==> config.mk <==
export PLATFORM = asap7
export DESIGN_NAME = port_rmw_ctrl
export DESIGN_NICKNAME = d
export VERILOG_FILES = /design/src/rtl/port_ctrl_pkg.sv /design/src/rtl/rmw_alu.sv /design/src/rtl/port_rmw_ctrl.sv
export SDC_FILE = /design/constraint.sdc
export NUM_CORES = 1
export LEC_CHECK = 0
export ABC_AREA = 0
export BUFFER_PORTS_ARGS = -buffer_cell BUFx2_ASAP7_75t_R
export CAP_MARGIN = 20
export CORE_UTILIZATION = 47
export CORNER = WC
export DETAILED_ROUTE_END_ITERATION = 8
export HOLD_SLACK_MARGIN = 5.0
export PLACE_DENSITY = 0.77
export SLEW_MARGIN = 5
export SYNTH_ARGS = -nofsm -noshare
export SYNTH_HDL_FRONTEND = slang
export SYNTH_SLANG_ARGS = --single-unit
==> constraint.sdc <==
# times in ps, capacitances in fF
create_clock -name clock -period 1340 [get_ports clock]
set_input_delay 134 -clock clock [delete_from_list [all_inputs] [get_ports clock]]
set_output_delay 134 -clock clock [all_outputs]
set_load 2 [all_outputs]
==> src/rtl/port_ctrl_pkg.sv <==
// ---------------------------------------------------------------------------
// port_ctrl_pkg
// Shared definitions for the port SFR read-modify-write controller.
//   - op_t     : operation codes presented by the requesters
//   - state_t  : sequencing states of the controller FSM
//   - RMW_OP_MASK / is_rmw / is_bit_op : op classification helpers
// Ops 0..3 address a whole byte; ops 4..7 address a single bit, so bit 2
// of the op code tells the two apart.
// ---------------------------------------------------------------------------
package port_ctrl_pkg;

    typedef enum logic [2:0] {
        OP_MOV  = 3'd0,
        OP_ANL  = 3'd1,
        OP_ORL  = 3'd2,
        OP_XRL  = 3'd3,
        OP_SETB = 3'd4,
        OP_CLRB = 3'd5,
        OP_CPLB = 3'd6,
        OP_MOVB = 3'd7
    } op_t;

    typedef enum logic [2:0] {
        ST_IDLE   = 3'd0,
        ST_READ   = 3'd1,
        ST_WAIT   = 3'd2,
        ST_MODIFY = 3'd3,
        ST_WRITE  = 3'd4
    } state_t;

    // One bit per op code; set where the op needs the current latch value.
    localparam logic [7:0] RMW_OP_MASK = 8'b0100_1110;

    function automatic logic is_rmw(input op_t op);
        return RMW_OP_MASK[op];
    endfunction

    function automatic logic is_bit_op(input op_t op);
        return op[2];
    endfunction

endpackage

==> src/rtl/rmw_alu.sv <==
// ---------------------------------------------------------------------------
// rmw_alu
// Combinational modify step of a read-modify-write sequence.
// Ports:
//   op          in  3  operation code (op_t encoding)
//   rd_data     in  8  current latch value read back from the SFR bus
//   operand     in  8  byte operand of the request
//   bit_idx     in  3  bit position inside the byte for bit ops
//   result_byte out 8  new byte value for ANL/ORL/XRL (operand otherwise)
//   result_bit  out 1  new bit value for CPLB/SETB (0 otherwise)
// ---------------------------------------------------------------------------
module rmw_alu
    import port_ctrl_pkg::*;
(
    input  logic [2:0] op,
    input  logic [7:0] rd_data,
    input  logic [7:0] operand,
    input  logic [2:0] bit_idx,
    output logic [7:0] result_byte,
    output logic       result_bit
);

    always_comb begin
        result_byte = operand;
        result_bit  = 1'b0;
        case (op_t'(op))
            OP_ANL:  result_byte = rd_data & operand;
            OP_ORL:  result_byte = rd_data | operand;
            OP_XRL:  result_byte = rd_data ^ operand;
            OP_SETB: result_bit  = 1'b1;
            OP_CPLB: result_bit  = ~rd_data[bit_idx];
            default: ;
        endcase
    end

endmodule

==> src/rtl/port_rmw_ctrl.sv <==
// ---------------------------------------------------------------------------
// port_rmw_ctrl
// Sequencer in front of the port SFR latches. Two requesters (req0 = CPU
// execute stage, req1 = debug/ISP agent) share it; each granted request is
// run as one atomic sequence: direct ops go straight to a write, RMW ops
// read the latch, modify it and write it back.
// Ports:
//   clock, reset            clock and asynchronous active-low reset
//   reqN/opN/addrN/dataN/bitN  request N and its operands (held until ackN)
//   ack0, ack1              one-cycle completion pulse, in the write cycle
//   sfr_rd_en/sfr_rd_addr   read strobe and address (READ state only)
//   sfr_rd_data             read data, valid RD_LATENCY cycles after strobe
//   sfr_addr/sfr_data/sfr_bit  write payload, held between writes
//   sfr_write_en            write strobe
//   sfr_write_bit_en        marks the write as a single-bit write
//   busy                    high whenever a sequence is in progress
// ---------------------------------------------------------------------------
module port_rmw_ctrl
    import port_ctrl_pkg::*;
#(
    parameter int RD_LATENCY = 1
)
(
    input  logic       clock,
    input  logic       reset,
    input  logic       req0,
    input  logic       req1,
    input  logic [2:0] op0,
    input  logic [2:0] op1,
    input  logic [7:0] addr0,
    input  logic [7:0] addr1,
    input  logic [7:0] data0,
    input  logic [7:0] data1,
    input  logic       bit0,
    input  logic       bit1,
    output logic       ack0,
    output logic       ack1,
    output logic       sfr_rd_en,
    output logic [7:0] sfr_rd_addr,
    input  logic [7:0] sfr_rd_data,
    output logic [7:0] sfr_addr,
    output logic [7:0] sfr_data,
    output logic       sfr_bit,
    output logic       sfr_write_en,
    output logic       sfr_write_bit_en,
    output logic       busy
);

    state_t     state_q, state_d;
    logic       last_grant_q;
    logic       grant_q;
    logic [2:0] op_q;
    logic [7:0] addr_q;
    logic [7:0] data_q;
    logic       bit_q;
    logic [7:0] sfr_addr_q;
    logic [7:0] sfr_data_q;
    logic       sfr_bit_q;

    logic       any_req;
    logic       grant_sel;
    logic [2:0] sel_op;
    logic [7:0] sel_addr;
    logic [7:0] sel_data;
    logic       sel_bit;
    logic [7:0] alu_byte;
    logic       alu_bit;

    // Round-robin only matters when both ask at once; otherwise the single
    // requester wins. A lone req1 gives 1, a lone req0 gives 0.
    assign any_req   = req0 | req1;
    assign grant_sel = (req0 & req1) ? ~last_grant_q : req1;
    assign sel_op    = grant_sel ? op1   : op0;
    assign sel_addr  = grant_sel ? addr1 : addr0;
    assign sel_data  = grant_sel ? data1 : data0;
    assign sel_bit   = grant_sel ? bit1  : bit0;

    rmw_alu u_alu (
        .op          (op_q),
        .rd_data     (sfr_rd_data),
        .operand     (data_q),
        .bit_idx     (addr_q[2:0]),
        .result_byte (alu_byte),
        .result_bit  (alu_bit)
    );

    // State register.
    always_ff @(posedge clock or negedge reset) begin
        if (!reset) begin
            state_q <= ST_IDLE;
        end else begin
            state_q <= state_d;
        end
    end

    // Next-state logic and the strobes. Strobes and acks are decoded from
    // the current state so an asynchronous reset kills them at once.
    always_comb begin
        state_d          = state_q;
        sfr_rd_en        = 1'b0;
        sfr_rd_addr      = 8'h00;
        sfr_write_en     = 1'b0;
        sfr_write_bit_en = 1'b0;
        ack0             = 1'b0;
        ack1             = 1'b0;
        busy             = (state_q != ST_IDLE);
        case (state_q)
            ST_IDLE: begin
                if (any_req) begin
                    state_d = is_rmw(op_t'(sel_op)) ? ST_READ : ST_WRITE;
                end
            end
            ST_READ: begin
                sfr_rd_en   = 1'b1;
                sfr_rd_addr = is_bit_op(op_t'(op_q)) ? {addr_q[7:3], 3'b000}
                                                     : addr_q;
                state_d     = (RD_LATENCY == 2) ? ST_WAIT : ST_MODIFY;
            end
            ST_WAIT: begin
                state_d = ST_MODIFY;
            end
            ST_MODIFY: begin
                state_d = ST_WRITE;
            end
            ST_WRITE: begin
                sfr_write_en     = 1'b1;
                sfr_write_bit_en = is_bit_op(op_t'(op_q));
                ack0             = ~grant_q;
                ack1             = grant_q;
                state_d          = ST_IDLE;
            end
            default: begin
                state_d = ST_IDLE;
            end
        endcase
    end

    // Request latching and the write payload. Direct ops know their payload
    // at grant time; RMW ops fill it in from the ALU in MODIFY. Bit writes
    // leave sfr_data untouched and byte writes leave sfr_bit untouched so
    // both hold their last values.
    always_ff @(posedge clock or negedge reset) begin
        if (!reset) begin
            last_grant_q <= 1'b1;
            grant_q      <= 1'b0;
            op_q         <= 3'd0;
            addr_q       <= 8'h00;
            data_q       <= 8'h00;
            bit_q        <= 1'b0;
            sfr_addr_q   <= 8'h00;
            sfr_data_q   <= 8'h00;
            sfr_bit_q    <= 1'b0;
        end else begin
            if (state_q == ST_IDLE && any_req) begin
                grant_q      <= grant_sel;
                last_grant_q <= grant_sel;
                op_q         <= sel_op;
                addr_q       <= sel_addr;
                data_q       <= sel_data;
                bit_q        <= sel_bit;
                if (!is_rmw(op_t'(sel_op))) begin
                    sfr_addr_q <= sel_addr;
                    if (is_bit_op(op_t'(sel_op))) begin
                        sfr_bit_q <= (op_t'(sel_op) == OP_MOVB) ? sel_bit
                                   : (op_t'(sel_op) == OP_SETB);
                    end else begin
                        sfr_data_q <= sel_data;
                    end
                end
            end
            if (state_q == ST_MODIFY) begin
                sfr_addr_q <= addr_q;
                if (is_bit_op(op_t'(op_q))) begin
                    sfr_bit_q <= alu_bit;
                end else begin
                    sfr_data_q <= alu_byte;
                end
            end
        end
    end

    assign sfr_addr = sfr_addr_q;
    assign sfr_data = sfr_data_q;
    assign sfr_bit  = sfr_bit_q;

endmodule
Word-level counts from Yosys, hierarchy flattened. Memories as Yosys holds them, arrays and structs flattened. Cells that the tools add are included.

Reductions and logical operators: 6. Equal/unequal tests: 13. Mux-type cells: 34. Bitwise gates (word level): 8. Magnitude comparators: 2.

Operators with widths (number): $mux W8 (11); $pmux W8 S3 (1); $eq A3 B3 Y1 const B (5); $mux W1 (15); $eq A3 B2 Y1 const B (4); $mux W3 (4); $pmux W3 S3 (1); $and A8 B8 Y8 (1); $lt A3 B4 Y1 const B (2); $or A8 B8 Y8 (1); $xor A8 B8 Y8 (1); $eq A3 B1 Y1 const B (2); $bmux W1 S3 (1); $logic_not A3 Y1 (1); $not A1 Y1 (3); $reduce_bool A3 Y1 (1); $ne A2 B1 Y1 const B (1); $ne A2 B2 Y1 const B (1); $pmux W1 S2 (1); $reduce_and A2 Y1 (1); $reduce_bool A2 Y1 (1); $reduce_or A2 Y1 (1); $and A1 B1 Y1 (1); $logic_and A1 B1 Y1 (1); $or A1 B1 Y1 (1).

Input port bits: 52. Output and inout port bits: 31. Memories: 1. Memory bits (read-only): 8. Register bits: 41.

Memory list: (name not given) (depth 8, bits a word 1, read ports 1, clocked after memory_dff 0, wr ports 0, line port_ctrl_pkg.sv:35) `return RMW_OP_MASK[op];`.

Depth between registers and ports, before layout. Gate-level depths: netlist of the first run.

Word-level depth: 10. Depth in mapped cells: 8. Depth with buffers taken out: 6.

Cells and area by module. A second synthesis of the first run with hierarchy kept.

Cells, all modules: 357. Area, all modules: 43.827 µm².

Modules (own cells, without submodules): port_rmw_ctrl (area an instance 38.025 µm², cells each 288, times used 1); rmw_alu (area an instance 5.803 µm², cells each 69, times used 1).

Worst setup path after synthesis of the first run. Ideal clock, no wire load.

Path type: input -> register. Start point: input req0. End point: register sfr_data_q[7] (netlist: sfr_data[7]). Arrival: 415.7 ps. Library setup time: 38.1 ps. Data required time: 1301.9 ps. Stages on the path: 7. Setup slack: 886.3 ps. Path through: INVx2 OAI21x1 BUFx6f AOI211x1 AO32x1 OA211x2 AOI21x1.

Cells in the longest elaborated chain, start to end: 9. Elaborated cells between the ends (all ways): 13. Classes of those cells: mux (9); bitwise (2); reduce/logical (1); memory (1).

RTL lines: start, declared (line port_rmw_ctrl.sv:26) `input logic req0,`; $and A1 B1 Y1 (line port_rmw_ctrl.sv:72) `assign grant_sel = (req0 & req1) ? ~last_grant_q : req1;`; $mux W1 (line port_rmw_ctrl.sv:72); $mux W3 (line port_rmw_ctrl.sv:73) `assign sel_op = grant_sel ? op1 : op0;`; $mem_v2 Z8 W1; $mux W1 (not written as such) (line port_ctrl_pkg.sv:35); $mux W8 (line port_rmw_ctrl.sv:161) `if (!is_rmw(op_t'(sel_op))) begin`; $mux W8 (*) (line port_rmw_ctrl.sv:154) `if (state_q == ST_IDLE && any_req) begin`; $mux W8 (line port_rmw_ctrl.sv:173) `if (is_bit_op(op_t'(op_q))) begin`; $mux W8 (*) (line port_rmw_ctrl.sv:171) `if (state_q == ST_MODIFY) begin`; end signal, assigned (line port_rmw_ctrl.sv:167) `sfr_data_q <= sel_data;`; end signal, assigned (line port_rmw_ctrl.sv:176) `sfr_data_q <= alu_byte;`; end, declared (line port_rmw_ctrl.sv:57) `logic [7:0] sfr_data_q;`.

Every way passes the cells marked *; elsewhere a longest branch is shown, timed or not. The select of a mux whose other input is x is not followed. A chain may end at the register's enable or synchronous reset.

Worst setup path in the final report of the first run.
Start point: register state_q[1]. End point: register sfr_bit_q (netlist: sfr_bit).

Cells in the longest elaborated chain, start to end: 5. Elaborated cells between the ends (all ways): 6. Classes of those cells: eq/ne (1); mux (3); reduce/logical (2).

RTL lines: start, declared (line port_rmw_ctrl.sv:49) `state_t state_q, state_d;`; start signal, assigned (line port_rmw_ctrl.sv:92) `state_q <= state_d;`; $logic_not A3 Y1 (line port_rmw_ctrl.sv:154); $logic_and A1 B1 Y1 (line port_rmw_ctrl.sv:154); $mux W1 (line port_rmw_ctrl.sv:154); $mux W1 (line port_rmw_ctrl.sv:173); $mux W1 (*) (line port_rmw_ctrl.sv:171); end signal, assigned (line port_rmw_ctrl.sv:164) `sfr_bit_q <= (op_t'(sel_op) == OP_MOVB) ? sel_bit`; end signal, assigned (line port_rmw_ctrl.sv:174) `sfr_bit_q <= alu_bit;`; end, declared (line port_rmw_ctrl.sv:58) `logic sfr_bit_q;`.

Every way passes the cells marked *; elsewhere a longest branch is shown, timed or not.

==> qor.log, run 1 <==
qor: outcome.run_status finished, final reports clean
qor: timing.fin_crit 614 ps
qor: synthesis.post_synth.cell_area_avg 0.130 um^2
qor: cts.clkSlewWorstSetupHoldPaths 60 ps
qor: placed_design.port-buffer-count 82
qor: die.placementRows 34
qor: min_path.min_path_type in -> async
qor: synthesis.syn_inst 315
qor: die.die_area 128 um^2
qor: cts.cts_resized 0
qor: layout.layout_cell_share_with_drive_strength_beyond_1 45.1%
qor: synthesis.synthesis.area 40.8 um^2
qor: route.post_drt_wl_per_cell 1.83 um
qor: timing.slew_viol_final 0
qor: cts.worst_skew_pair.late_latency 80 ps
qor: timing.tightest_slew 234 ps
qor: timing.slew-limit-headroom 27.0%
qor: die.total_core_area 85.3 um^2
qor: layout.antenna_cells_inserted 0
qor: placed_design.hpwl 694 um
qor: grt.grt_util_all_layers 8.73%
qor: critical_path.critPathKind reg -> reg
qor: route.dr_total_vias 3335
qor: die.die_x 11.3 um
qor: timing.finalClockSkew 7.76 ps
qor: die.starting_density_of_the_core 47.9%
qor: route.finalWirelength 912 um
qor: route.viasPerCell 6.70
qor: placed_design.dp_slack 712 ps
qor: timing.timing.setup.tns 0 ps
qor: timing.max_freq 1.63 GHz
qor: synthesis.netlist-cell-type-count 29
qor: critical_path.timing.critical_path.arrival 669 ps
qor: cts.cts-root-buf BUFx2_ASAP7_75t_R
qor: grt.grt_pass1_wl 1.42 mm
qor: grt.grt_max_degree 27
qor: critical_path.cp_data_required_time 1395 ps
qor: synthesis.synth-seq-cells 41
qor: power.cellPowerDensity 3750 nW/um^2
qor: cts.cts_tree done
qor: timing.timing.final.setup_violations 0
qor: critical_path.crit_path_max_fanout 25
qor: timing.final.setup.worst_slack 726 ps
qor: grt.first_global_vias 3194
qor: die.fp.dieH 11.3 um
qor: cts.numClockSinks 41
qor: synthesis.yosysWarningCount 1
qor: timing.min_period_over_period 45.9%
qor: timing.rsz0062_at_grt no
qor: synthesis.synth.yosys.seq_area_share 38.1%
qor: timing.finalHoldViolations 0
qor: route.drt-pass1-iter-count 3
qor: layout.syn_to_final_growth 22.3%
qor: cts.cts_max_level 2
qor: layout.final_net_count 481
qor: critical_path.end_kind register
qor: layout.nFillCells 533
qor: route.drt_iter0_markers 60
qor: grt.gr-total-overflow 0
qor: cts.post-cts-setup-buffer-count 0
qor: critical_path.critical_path.startpoint_type register
qor: placed_design.globalplace.congestion 0.584
qor: power.irDropWorstVdd 1010 uV
qor: cts.clockBufferDepth 2
qor: timing.hold-worst-slack 50.1 ps
qor: power.static-leakage-power 0.487 uW
qor: cts.tritoncts.num_buffers 5
qor: cts.cts_hold_buf 0
qor: route.antenna_violating_nets_remaining 0
qor: die.boundaryPins 83
qor: run.maxCapViolations 0
qor: route.detail_route.drc_violations 0
state kept, by name, summed over array words and instances, names as in the netlist:
register,cells
addr_q,8
data_q,8
grant_q,1
last_grant_q,1
op_q,3
sfr_addr,8
sfr_bit,1
sfr_data,8
state_q,3
through the flow:
step                      cell area [um^2]  utilization (%)  power [uW]  cells
after floorplan                       42.6                -         155    355
after global placement                49.2             57.7         171    490
after detailed placement              49.2             57.7         173    490
after CTS                             49.9             58.6         188    498
after global routing                  49.9             58.6         195    498
final                                 49.9             58.6         187    498
area by class of cell:
class                           instances  area (um^2)  share of cell area (%)
Multi-Input combinational cell        216         22.0                    44.0
Sequential cell                        41         15.5                    31.1
Timing Repair Buffer                   86         6.27                    12.6
Tap cell                               68         1.98                    3.97
Tie cell                               41         1.79                    3.59
Inverter                               38         1.68                    3.36
Clock buffer                            6        0.539                    1.08
Clock inverter                          2        0.160                   0.321
layer usage:
layer  GRT usage [%]  routed length (um)  up-vias
M1                 -                   -     1250
M6                 0                   0        0
M4              3.18                 100       61
M3              18.0                 454      231
M5              3.20                  50        0
M7                 0                   0        -
M2              18.4                 306     1793
worst paths after layout:
kind / start / end / slack, ps / cells past startpoint
setup / recovery: state_q[1]$_DFFE_PN0P_ / sfr_bit$_DFF_PN0_ / 726 / 6
hold / removal: reset / data_q[0]$_DFFE_PN0P_ / 50 / 1
setup reg to reg: state_q[1]$_DFFE_PN0P_ / sfr_bit$_DFF_PN0_ / 726 / 6
hold reg to reg: sfr_data[7]$_DFF_PN0_ / sfr_data[7]$_DFF_PN0_ / 90 / 1
max in group asynchronous: reset / last_grant_q$_DFFE_PN1P_ / 1083 / 2
min in group clock: sfr_data[7]$_DFF_PN0_ / sfr_data[7]$_DFF_PN0_ / 90 / 1
where the power goes:
part           switching (uW)  leakage, uW  internal, uW  total (uW)
logic                    51.6        0.375          55.3         107
registers                14.5        0.102          50.5        65.1
clock network            9.50       0.0105          5.56        15.1
kinds of logic after synthesis:
| logic type | Yosys count | share of synthesized area [%] |
|---|---|---|
| other cells | 1 | 0.107 |
| simple gates | 106 | 22.8 |
| xor+xnor | 8 | 3.14 |
| buf+inv | 57 | 8.03 |
| compound gates | 102 | 27.8 |
| flops | 41 | 38.1 |
placed cells by master, fill, tap and decap left out, drive strengths merged:
cell       synthesis  final
OA211             17     17
OA21              29     29
XOR2               1      1
OR2                3      3
NOR2              11     11
NAND2             18     18
DFFASRHQN         41     41
OAI22              1      1
OAI21             12     12
INV               38     40
AOI211             1      1
AO32               2      2
AOI21             13     13
AO21              18     18
AO22               8      8
BUF               19     92
AND2              34     34
OR5                1      1
TIEHI              1     41
OR4                1      1
XNOR2              7      7
OR3               19     19
AND3              19     19
AO211              1      1
Yosys cell counts (all sizes together):
cell / n / share of area, %
AO22: 8 / 2.6
OR2: 3 / 0.64
OR4: 1 / 0.25
AND3: 19 / 4.1
OAI22: 1 / 0.36
XNOR2: 7 / 2.7
DFFASRHQN: 41 / 38
NAND2: 18 / 3.9
TIEHI: 1 / 0.11
AOI21: 13 / 3.7
INV: 38 / 4.1
OR5: 1 / 0.29
AOI211: 1 / 0.43
AO21: 18 / 4.1
AND2: 34 / 7.3
NOR2: 11 / 2.4
OA211: 17 / 4.9
AO211: 1 / 0.57
AO32: 2 / 0.57
XOR2: 1 / 0.39
OR3: 19 / 4.1
OA21: 29 / 7.2
OAI21: 12 / 3.4
BUF: 19 / 3.9
worst max-delay path, cell delays in order, from the launching register on:
cell and delay, ps:
DFFASRHQNx1_ASAP7_75t_R 136, AND3x1_ASAP7_75t_R 61, NAND2x1_ASAP7_75t_R 120, BUFx2_ASAP7_75t_R 133, OR5x1_ASAP7_75t_R 66, OA21x2_ASAP7_75t_R 33, AO32x1_ASAP7_75t_R 37
Power figures use the tool's default switching activity.
==> run 2: changes to the inputs <==
ABC_AREA = 1   (was 0)
PLACE_DENSITY = 0.76   (was 0.77)
clock period = 590 ps   (was 1340 ps; I/O delays follow)
==> qor.log, run 2 <==
qor: synthesis.synth_most_common_cell INVx1_ASAP7_75t_R [was DFFASRHQNx1_ASAP7_75t_R]
qor: cts.cts-root-buf BUFx2_ASAP7_75t_R [unchanged]
qor: grt.grt_pass1_wl 1.56 mm [was 1.42 mm]
qor: route.drt-pass1-iter-count 3 [unchanged]
qor: die.placementRows 36 [was 34]
qor: critical_path.reg2reg_slack 69 ps [was 726 ps]
qor: critical_path.timing.critical_path.arrival 573 ps [was 669 ps]
qor: critical_path.worst_path_max_delay_cell DFFASRHQNx1_ASAP7_75t_R [unchanged]
qor: critical_path.critical_path.startpoint_type register [unchanged]
qor: route.wirelength_m2 350 um [was 306 um]
qor: critical_path.cp_data_required_time 642 ps [was 1395 ps]
qor: critical_path.worst_r2r_startpoint state_q[0]$_DFFE_PN0P_ [was state_q[1]$_DFFE_PN0P_]
qor: layout.design_area 55.1 um^2 [was 49.9 um^2]
qor: synthesis.synthTopCellsByArea DFFASRHQNx1_ASAP7_75t_R (34%), OAI21x1_ASAP7_75t_R (9.8%), AOI21x1_ASAP7_75t_R (9.5%) [was DFFASRHQNx1_ASAP7_75t_R (38%), AND2x2_ASAP7_75t_R (7.3%), OA21x2_ASAP7_75t_R (7.2%)]
qor: critical_path.critPathKind reg -> reg [unchanged]
qor: timing.max_freq 1.92 GHz [was 1.63 GHz]
qor: synthesis.synth_top_area_share 34.3% [was 38.1%]
qor: synthesis.netlist_top_cells_count INVx1_ASAP7_75t_R (58), AO21x1_ASAP7_75t_R (41), DFFASRHQNx1_ASAP7_75t_R (41), NAND2x1_ASAP7_75t_R (41), OAI21x1_ASAP7_75t_R (38) [was DFFASRHQNx1_ASAP7_75t_R (41), INVx1_ASAP7_75t_R (37), AND2x2_ASAP7_75t_R (34)]
qor: critical_path.reg2reg_depth 7 [was 6]
qor: die.starting_density_of_the_core 47.7% [was 47.9%]
qor: route.antenna_violating_nets_remaining 0 [unchanged]
qor: route.dr_wl_m3 468 um [was 454 um]
qor: outcome.run_status finished, final reports clean [unchanged]
qor: timing.tightest_slew 187 ps [was 234 ps]
qor: grt.first_global_vias 3433 [was 3194]
qor: critical_path.crit_path_cell_trace NAND3x2 -> NOR2x2 -> INVx2 -> NOR2x2 -> INVx2 -> NAND2x2 -> OAI21x1 [was AND3x1 -> NAND2x1 -> BUFx2 -> OR5x1 -> OA21x2 -> AO32x1]
qor: cts.cts_tree done [unchanged]
qor: synthesis.synth-seq-cells 41 [unchanged]
qor: run.maxCapViolations 0 [unchanged]
qor: placed_design.port-buffer-count 82 [unchanged]
qor: timing.rsz0062_at_grt no [unchanged]
qor: synthesis.synthesis.area 45.3 um^2 [was 40.8 um^2]
qor: timing.final.setup.worst_slack 68.5 ps [was 726 ps]
qor: layout.seq_area 15.5 um^2 [unchanged]
qor: cts.clockBufferDepth 2 [unchanged]
qor: cts.worst_skew_pair.late_latency 84 ps [was 80 ps]
qor: layout.syn_to_final_growth 21.6% [was 22.3%]
qor: grt.grt_util_all_layers 8.71% [was 8.73%]
qor: layout.layout.cells.most_common_list BUFx2_ASAP7_75t_R (95), INVx1_ASAP7_75t_R (58) [was BUFx2_ASAP7_75t_R (91), DFFASRHQNx1_ASAP7_75t_R (41), TIEHIx1_ASAP7_75t_R (41)]
qor: synthesis.synth.yosys.seq_area_share 34.3% [was 38.1%]
qor: critical_path.critical_path.reg2reg.endpoint sfr_addr[2]$_DFFE_PN0P_ [was sfr_bit$_DFF_PN0_]
qor: cts.tritoncts.num_buffers 5 [unchanged]
qor: layout.final_net_count 551 [was 481]
qor: timing.timing.setup.tns 0 ps [unchanged]
qor: min_path.min_path_type in -> async [unchanged]
qor: die.die_area 140 um^2 [was 128 um^2]
qor: synthesis.synthFlopType DFFASRHQNx1_ASAP7_75t_R [unchanged]
qor: timing.finalHoldViolations 0 [unchanged]
qor: power.cellPowerDensity 8000 nW/um^2 [was 3750 nW/um^2]
qor: die.fp.dieH 11.8 um [was 11.3 um]
qor: power.irDropWorstVdd 2550 uV [was 1010 uV]
qor: layout.layout_commonest_cell BUFx2_ASAP7_75t_R [unchanged]
qor: route.detail_route.drc_violations 0 [unchanged]
qor: critical_path.crit_path_max_fanout 16 [was 25]
qor: critical_path.critical-path-max-stage-delay 147 ps [was 136 ps]
qor: placed_design.placed_cell_area 54.4 um^2 [was 49.2 um^2]
qor: timing.finalClockSkew 10.2 ps [was 7.76 ps]
qor: placed_design.hpwl 803 um [was 694 um]
qor: synthesis.syn_inst 376 [was 315]
qor: cts.numClockSinks 41 [unchanged]
qor: layout.nFillCells 544 [was 533]
qor: route.finalWirelength 976 um [was 912 um]
qor: timing.slew-limit-headroom 41.6% [was 27.0%]
qor: grt.gr-total-overflow 0 [unchanged]
qor: route.post_drt_wl_per_cell 1.71 um [was 1.83 um]
qor: route.drt_iter0_markers 64 [was 60]
qor: placed_design.dp_slack 80.9 ps [was 712 ps]
qor: power.static-leakage-power 0.517 uW [was 0.487 uW]
qor: timing.fin_crit 521 ps [was 614 ps]
qor: cts.cts_max_level 2 [unchanged]
qor: layout.antenna_cells_inserted 0 [unchanged]
qor: die.die_x 11.8 um [was 11.3 um]
qor: timing.min_period_over_period 88.4% [was 45.9%]
qor: synthesis.post_synth.cell_area_avg 0.120 um^2 [was 0.130 um^2]
qor: layout.multi_input_area 25.6 um^2 [was 22.0 um^2]
qor: die.total_core_area 95.0 um^2 [was 85.3 um^2]
qor: critical_path.end_kind register [unchanged]
qor: synthesis.synthDominantAreaCellType DFFASRHQNx1_ASAP7_75t_R [unchanged]
qor: placed_design.globalplace.congestion 0.563 [was 0.584]
qor: timing.timing.final.setup_violations 0 [unchanged]
qor: synthesis.netlist-cell-type-count 22 [was 29]
qor: timing.slew_viol_final 0 [unchanged]
qor: synthesis.fraction_of_synthesis_flops_using_an_asynchronous_set_or_reset_pin 100% [unchanged]
qor: synthesis.yosysWarningCount 1 [unchanged]
qor: layout.layout_cell_share_with_drive_strength_beyond_1 29.2% [was 45.1%]
qor: cts.clkSlewWorstSetupHoldPaths 66 ps [was 60 ps]
qor: grt.grt_max_degree 24 [was 27]
qor: route.dr_total_vias 3555 [was 3335]
qor: route.viasPerCell 6.22 [was 6.70]
qor: route.m4_wirelength 110 um [was 100 um]
qor: die.boundaryPins 83 [unchanged]
qor: cts.post-cts-setup-buffer-count 0 [unchanged]
## run 2: worst max path at each step
| stage | slack, ps | start | depth (start not counted) | end |
|---|---|---|---|---|
| after floorplan | 152 | state_q[1]$_DFFE_PN0P_ | 7 | sfr_addr[0]$_DFFE_PN0P_ |
| after global placement | 92 | state_q[1]$_DFFE_PN0P_ | 7 | sfr_addr[6]$_DFFE_PN0P_ |
| after detailed placement | 81 | state_q[1]$_DFFE_PN0P_ | 7 | sfr_addr[2]$_DFFE_PN0P_ |
| after CTS | 68 | state_q[0]$_DFFE_PN0P_ | 7 | sfr_addr[2]$_DFFE_PN0P_ |
| after global routing | 45 | state_q[0]$_DFFE_PN0P_ | 7 | sfr_addr[2]$_DFFE_PN0P_ |
| final | 69 | state_q[0]$_DFFE_PN0P_ | 7 | sfr_addr[2]$_DFFE_PN0P_ |
## run 2: power breakdown
| group | leakage, uW | switching (uW) | total (uW) | internal, uW |
|---|---|---|---|---|
| sequential | 0.0951 | 26.8 | 138 | 111 |
| clock | 0.00896 | 23.1 | 32.2 | 9.16 |
| combinational | 0.413 | 160 | 271 | 110 |
## run 2: worst max-delay path: cells and delay by family (launching register included)
family,cells,cell delay (ps)
compound gates,1,24
buf+inv,2,96
flops,1,147
simple gates,4,219
## run 2: cells by family (layout without fill, tap and decap cells)
group                  after synthesis  in the layout  share of synthesized area, %
and+or+nand+nor                    129            129                          26.2
AOI/OAI and AO/OA                  128            128                          30.3
DFF                                 41             41                          34.3
buffers and inverters               77            161                          9.05
other                                1             41                        0.0966
## run 2: metal layers
metal	vias up	global-route usage [%]	share of wire [%]
M6	0	0	0
M5	0	2.65	4.8
M1	1404	-	-
M7	-	0	0
M3	217	17.9	48
M4	47	2.85	11
M2	1887	19.2	36
## run 2: area by class of cell
| type | count | area share, % |
|---|---|---|
| Clock inverter | 3 | 0.477 |
| Sequential cell | 41 | 28.2 |
| Tie cell | 41 | 3.26 |
| Timing Repair Buffer | 91 | 12.1 |
| Clock buffer | 5 | 0.662 |
| Inverter | 62 | 5.03 |
| Tap cell | 72 | 3.81 |
| Multi-Input combinational cell | 257 | 46.5 |
## run 2: through the flow
step	hold WS, ps	util, %	power [uW]	instances
floorplan	16.2	-	363	416
finish	8.30	58.0	441	572
detailed placement	81.6	57.2	411	563
global route	11.0	58.0	460	572
CTS	10.4	58.0	442	572
global placement	82.5	57.2	407	563
## run 2: timing repair
item                                    in CTS  in global routing
hold buffers                                 1                  0
endpoints found under the hold margin       21                  0
endpoints found under the setup margin       0                  0
gates resized for setup                      0                  0
==> run 3: changes to the inputs <==
CELL_PAD_IN_SITES_DETAIL_PLACEMENT = 1   (was unset)
CELL_PAD_IN_SITES_GLOBAL_PLACEMENT = 1   (was unset)
CORE_UTILIZATION = 42   (was 47)
PLACE_DENSITY = 0.86   (was 0.76)
==> qor.log, run 3 (synthesis results as in run 2) <==
qor: critical_path.critical_path.startpoint_type register [unchanged]
qor: cts.clockBufferDepth 2 [unchanged]
qor: die.total_core_area 106 um^2 [was 95.0 um^2]
qor: route.detail_route.drc_violations 0 [unchanged]
qor: timing.fin_crit 494 ps [was 521 ps]
qor: cts.worst_skew_pair.late_latency 83 ps [was 84 ps]
qor: timing.slew_viol_final 0 [unchanged]
qor: layout.final_net_count 551 [unchanged]
qor: die.die_area 153 um^2 [was 140 um^2]
qor: grt.gr-total-overflow 0 [unchanged]
qor: timing.tightest_slew 203 ps [was 187 ps]
qor: timing.finalHoldViolations 0 [unchanged]
qor: cts.cts-root-buf BUFx2_ASAP7_75t_R [unchanged]
qor: layout.layout.cells.non_filler 576 [was 572]
qor: cts.cts_hold_buf 1 [unchanged]
qor: cts.clkSlewWorstSetupHoldPaths 61 ps [was 66 ps]
qor: cts.post-cts-setup-buffer-count 0 [unchanged]
qor: die.placementRows 38 [was 36]
qor: route.post_drt_wl_per_cell 1.91 um [was 1.71 um]
qor: layout.antenna_cells_inserted 0 [unchanged]
qor: route.antenna_violating_nets_remaining 0 [unchanged]
qor: run.maxCapViolations 0 [unchanged]
qor: critical_path.reg2reg_slack 96 ps [was 69 ps]
qor: placed_design.port-buffer-count 82 [unchanged]
qor: route.finalWirelength 1.10 mm [was 976 um]
qor: grt.grt_util_all_layers 8.88% [was 8.71%]
qor: cts.cts_max_level 2 [unchanged]
qor: timing.slew-limit-headroom 36.4% [was 41.6%]
qor: grt.first_global_vias 3565 [was 3433]
qor: min_path.min_path_type in -> async [unchanged]
qor: cts.cts_tree done [unchanged]
qor: die.fp.dieH 12.4 um [was 11.8 um]
qor: critical_path.timing.critical_path.arrival 548 ps [was 573 ps]
qor: critical_path.reg2reg_depth 7 [unchanged]
qor: cts.tritoncts.num_buffers 5 [unchanged]
qor: route.drt-pass1-iter-count 3 [unchanged]
qor: layout.layout.cells.most_common_list BUFx2_ASAP7_75t_R (95), INVx1_ASAP7_75t_R (58) [unchanged]
qor: cts.numClockSinks 41 [unchanged]
qor: critical_path.cp_data_required_time 645 ps [was 642 ps]
qor: route.drt_iter0_markers 44 [was 64]
qor: layout.layout_cell_share_with_drive_strength_beyond_1 29.2% [unchanged]
qor: cts.cts_resized 0 [unchanged]
qor: critical_path.worst_r2r_startpoint state_q[1]$_DFFE_PN0P_ [was state_q[0]$_DFFE_PN0P_]
qor: placed_design.placed_cells_incl_taps 567 [was 563]
qor: critical_path.crit_path_max_fanout 16 [unchanged]
qor: die.starting_density_of_the_core 42.8% [was 47.7%]
qor: layout.layout_commonest_cell BUFx2_ASAP7_75t_R [unchanged]
qor: critical_path.critical_path.reg2reg.endpoint sfr_addr[7]$_DFFE_PN0P_ [was sfr_addr[2]$_DFFE_PN0P_]
qor: die.boundaryPins 83 [unchanged]
qor: critical_path.critical_path_origin state_q[1]$_DFFE_PN0P_ [was state_q[0]$_DFFE_PN0P_]
qor: power.cellPowerDensity 8090 nW/um^2 [was 8000 nW/um^2]
qor: layout.nFillCells 800 [was 544]
qor: route.dr_total_vias 3572 [was 3555]
qor: placed_design.hpwl 912 um [was 803 um]
qor: power.static-leakage-power 0.519 uW [was 0.517 uW]
qor: route.viasPerCell 6.20 [was 6.22]
qor: timing.timing.final.setup_violations 0 [unchanged]
qor: layout.syn_to_final_growth 22.1% [was 21.6%]
qor: placed_design.globalplace.congestion 0.567 [was 0.563]
qor: timing.rsz0062_at_grt no [unchanged]
qor: timing.min_period_over_period 83.7% [was 88.4%]
qor: timing.timing.setup.tns 0 ps [unchanged]
qor: critical_path.critPathKind reg -> reg [unchanged]
qor: outcome.run_status finished, final reports clean [unchanged]
qor: timing.max_freq 2.02 GHz [was 1.92 GHz]
qor: grt.grt_max_degree 29 [was 24]
qor: power.irDropWorstVdd 2850 uV [was 2550 uV]
qor: die.die_x 12.4 um [was 11.8 um]
qor: critical_path.end_kind register [unchanged]
qor: grt.grt_pass1_wl 1.72 mm [was 1.56 mm]
qor: timing.finalClockSkew 8.96 ps [was 10.2 ps]
run 3: changes by cell type in the layout (fill, tap and decap cells not counted), sizes merged:
cell	before	now
BUF	96	97
INV	65	64
run 3: final cells by class:
cell class | instances | area [um^2] | area share (%)
clock buffers | 6 | 0.539 | 0.976
inverters | 62 | 2.77 | 5.01
well taps | 76 | 2.22 | 4.01
multi-input cells | 257 | 25.6 | 46.3
tie cells | 41 | 1.79 | 3.25
clock inverters | 2 | 0.160 | 0.290
flip-flops and latches | 41 | 15.5 | 28.1
repair buffers | 91 | 6.65 | 12.0
run 3: worst max-delay path by stage:
stage | endpoint | slack, ps | cells after the start
2_1_floorplan | sfr_addr[0]$_DFFE_PN0P_ | 152 | 7
3_3_place_gp | sfr_addr[5]$_DFFE_PN0P_ | 114 | 7
3_5_place_dp | sfr_addr[7]$_DFFE_PN0P_ | 101 | 7
4_1_cts | sfr_rd_addr[2] | 96 | 4
5_1_grt | sfr_addr[7]$_DFFE_PN0P_ | 76 | 7
6_report | sfr_addr[7]$_DFFE_PN0P_ | 96 | 7
run 3: metal layers:
metal	track usage, %	vias to the layer above	routed length, um
M7	0	-	0
M6	0	0	0
M5	2.23	0	43
M2	19.9	1924	407
M3	18.3	199	535
M1	-	1404	-
M4	2.95	45	114
run 3: worst max-delay path, stage by stage (launching register included):
cell	delay, ps
DFFASRHQNx1_ASAP7_75t_R	143
NAND3x2_ASAP7_75t_R	60
NOR2x2_ASAP7_75t_R	62
INVx2_ASAP7_75t_R	57
NOR2x2_ASAP7_75t_R	56
INVx2_ASAP7_75t_R	27
NAND2x2_ASAP7_75t_R	34
OAI21x1_ASAP7_75t_R	25
run 3: where the power goes:
| group | internal (uW) | switching, uW |
|---|---|---|
| Sequential | 111 | 27.1 |
| Combinational | 110 | 163 |
| Clock | 12.6 | 22.5 |
run 3: through the flow:
step	setup WS, ps	hold slack, ps	power (uW)	utilization (%)	cell area [um^2]
6_report	96.1	20.7	447	52.2	55.3
5_1_grt	75.6	16.2	467	52.2	55.3
4_1_cts	95.7	20.2	449	52.2	55.3
3_5_place_dp	101	81.8	415	51.5	54.5
3_3_place_gp	114	81.8	408	51.5	54.5
2_1_floorplan	152	16.2	363	-	47.0
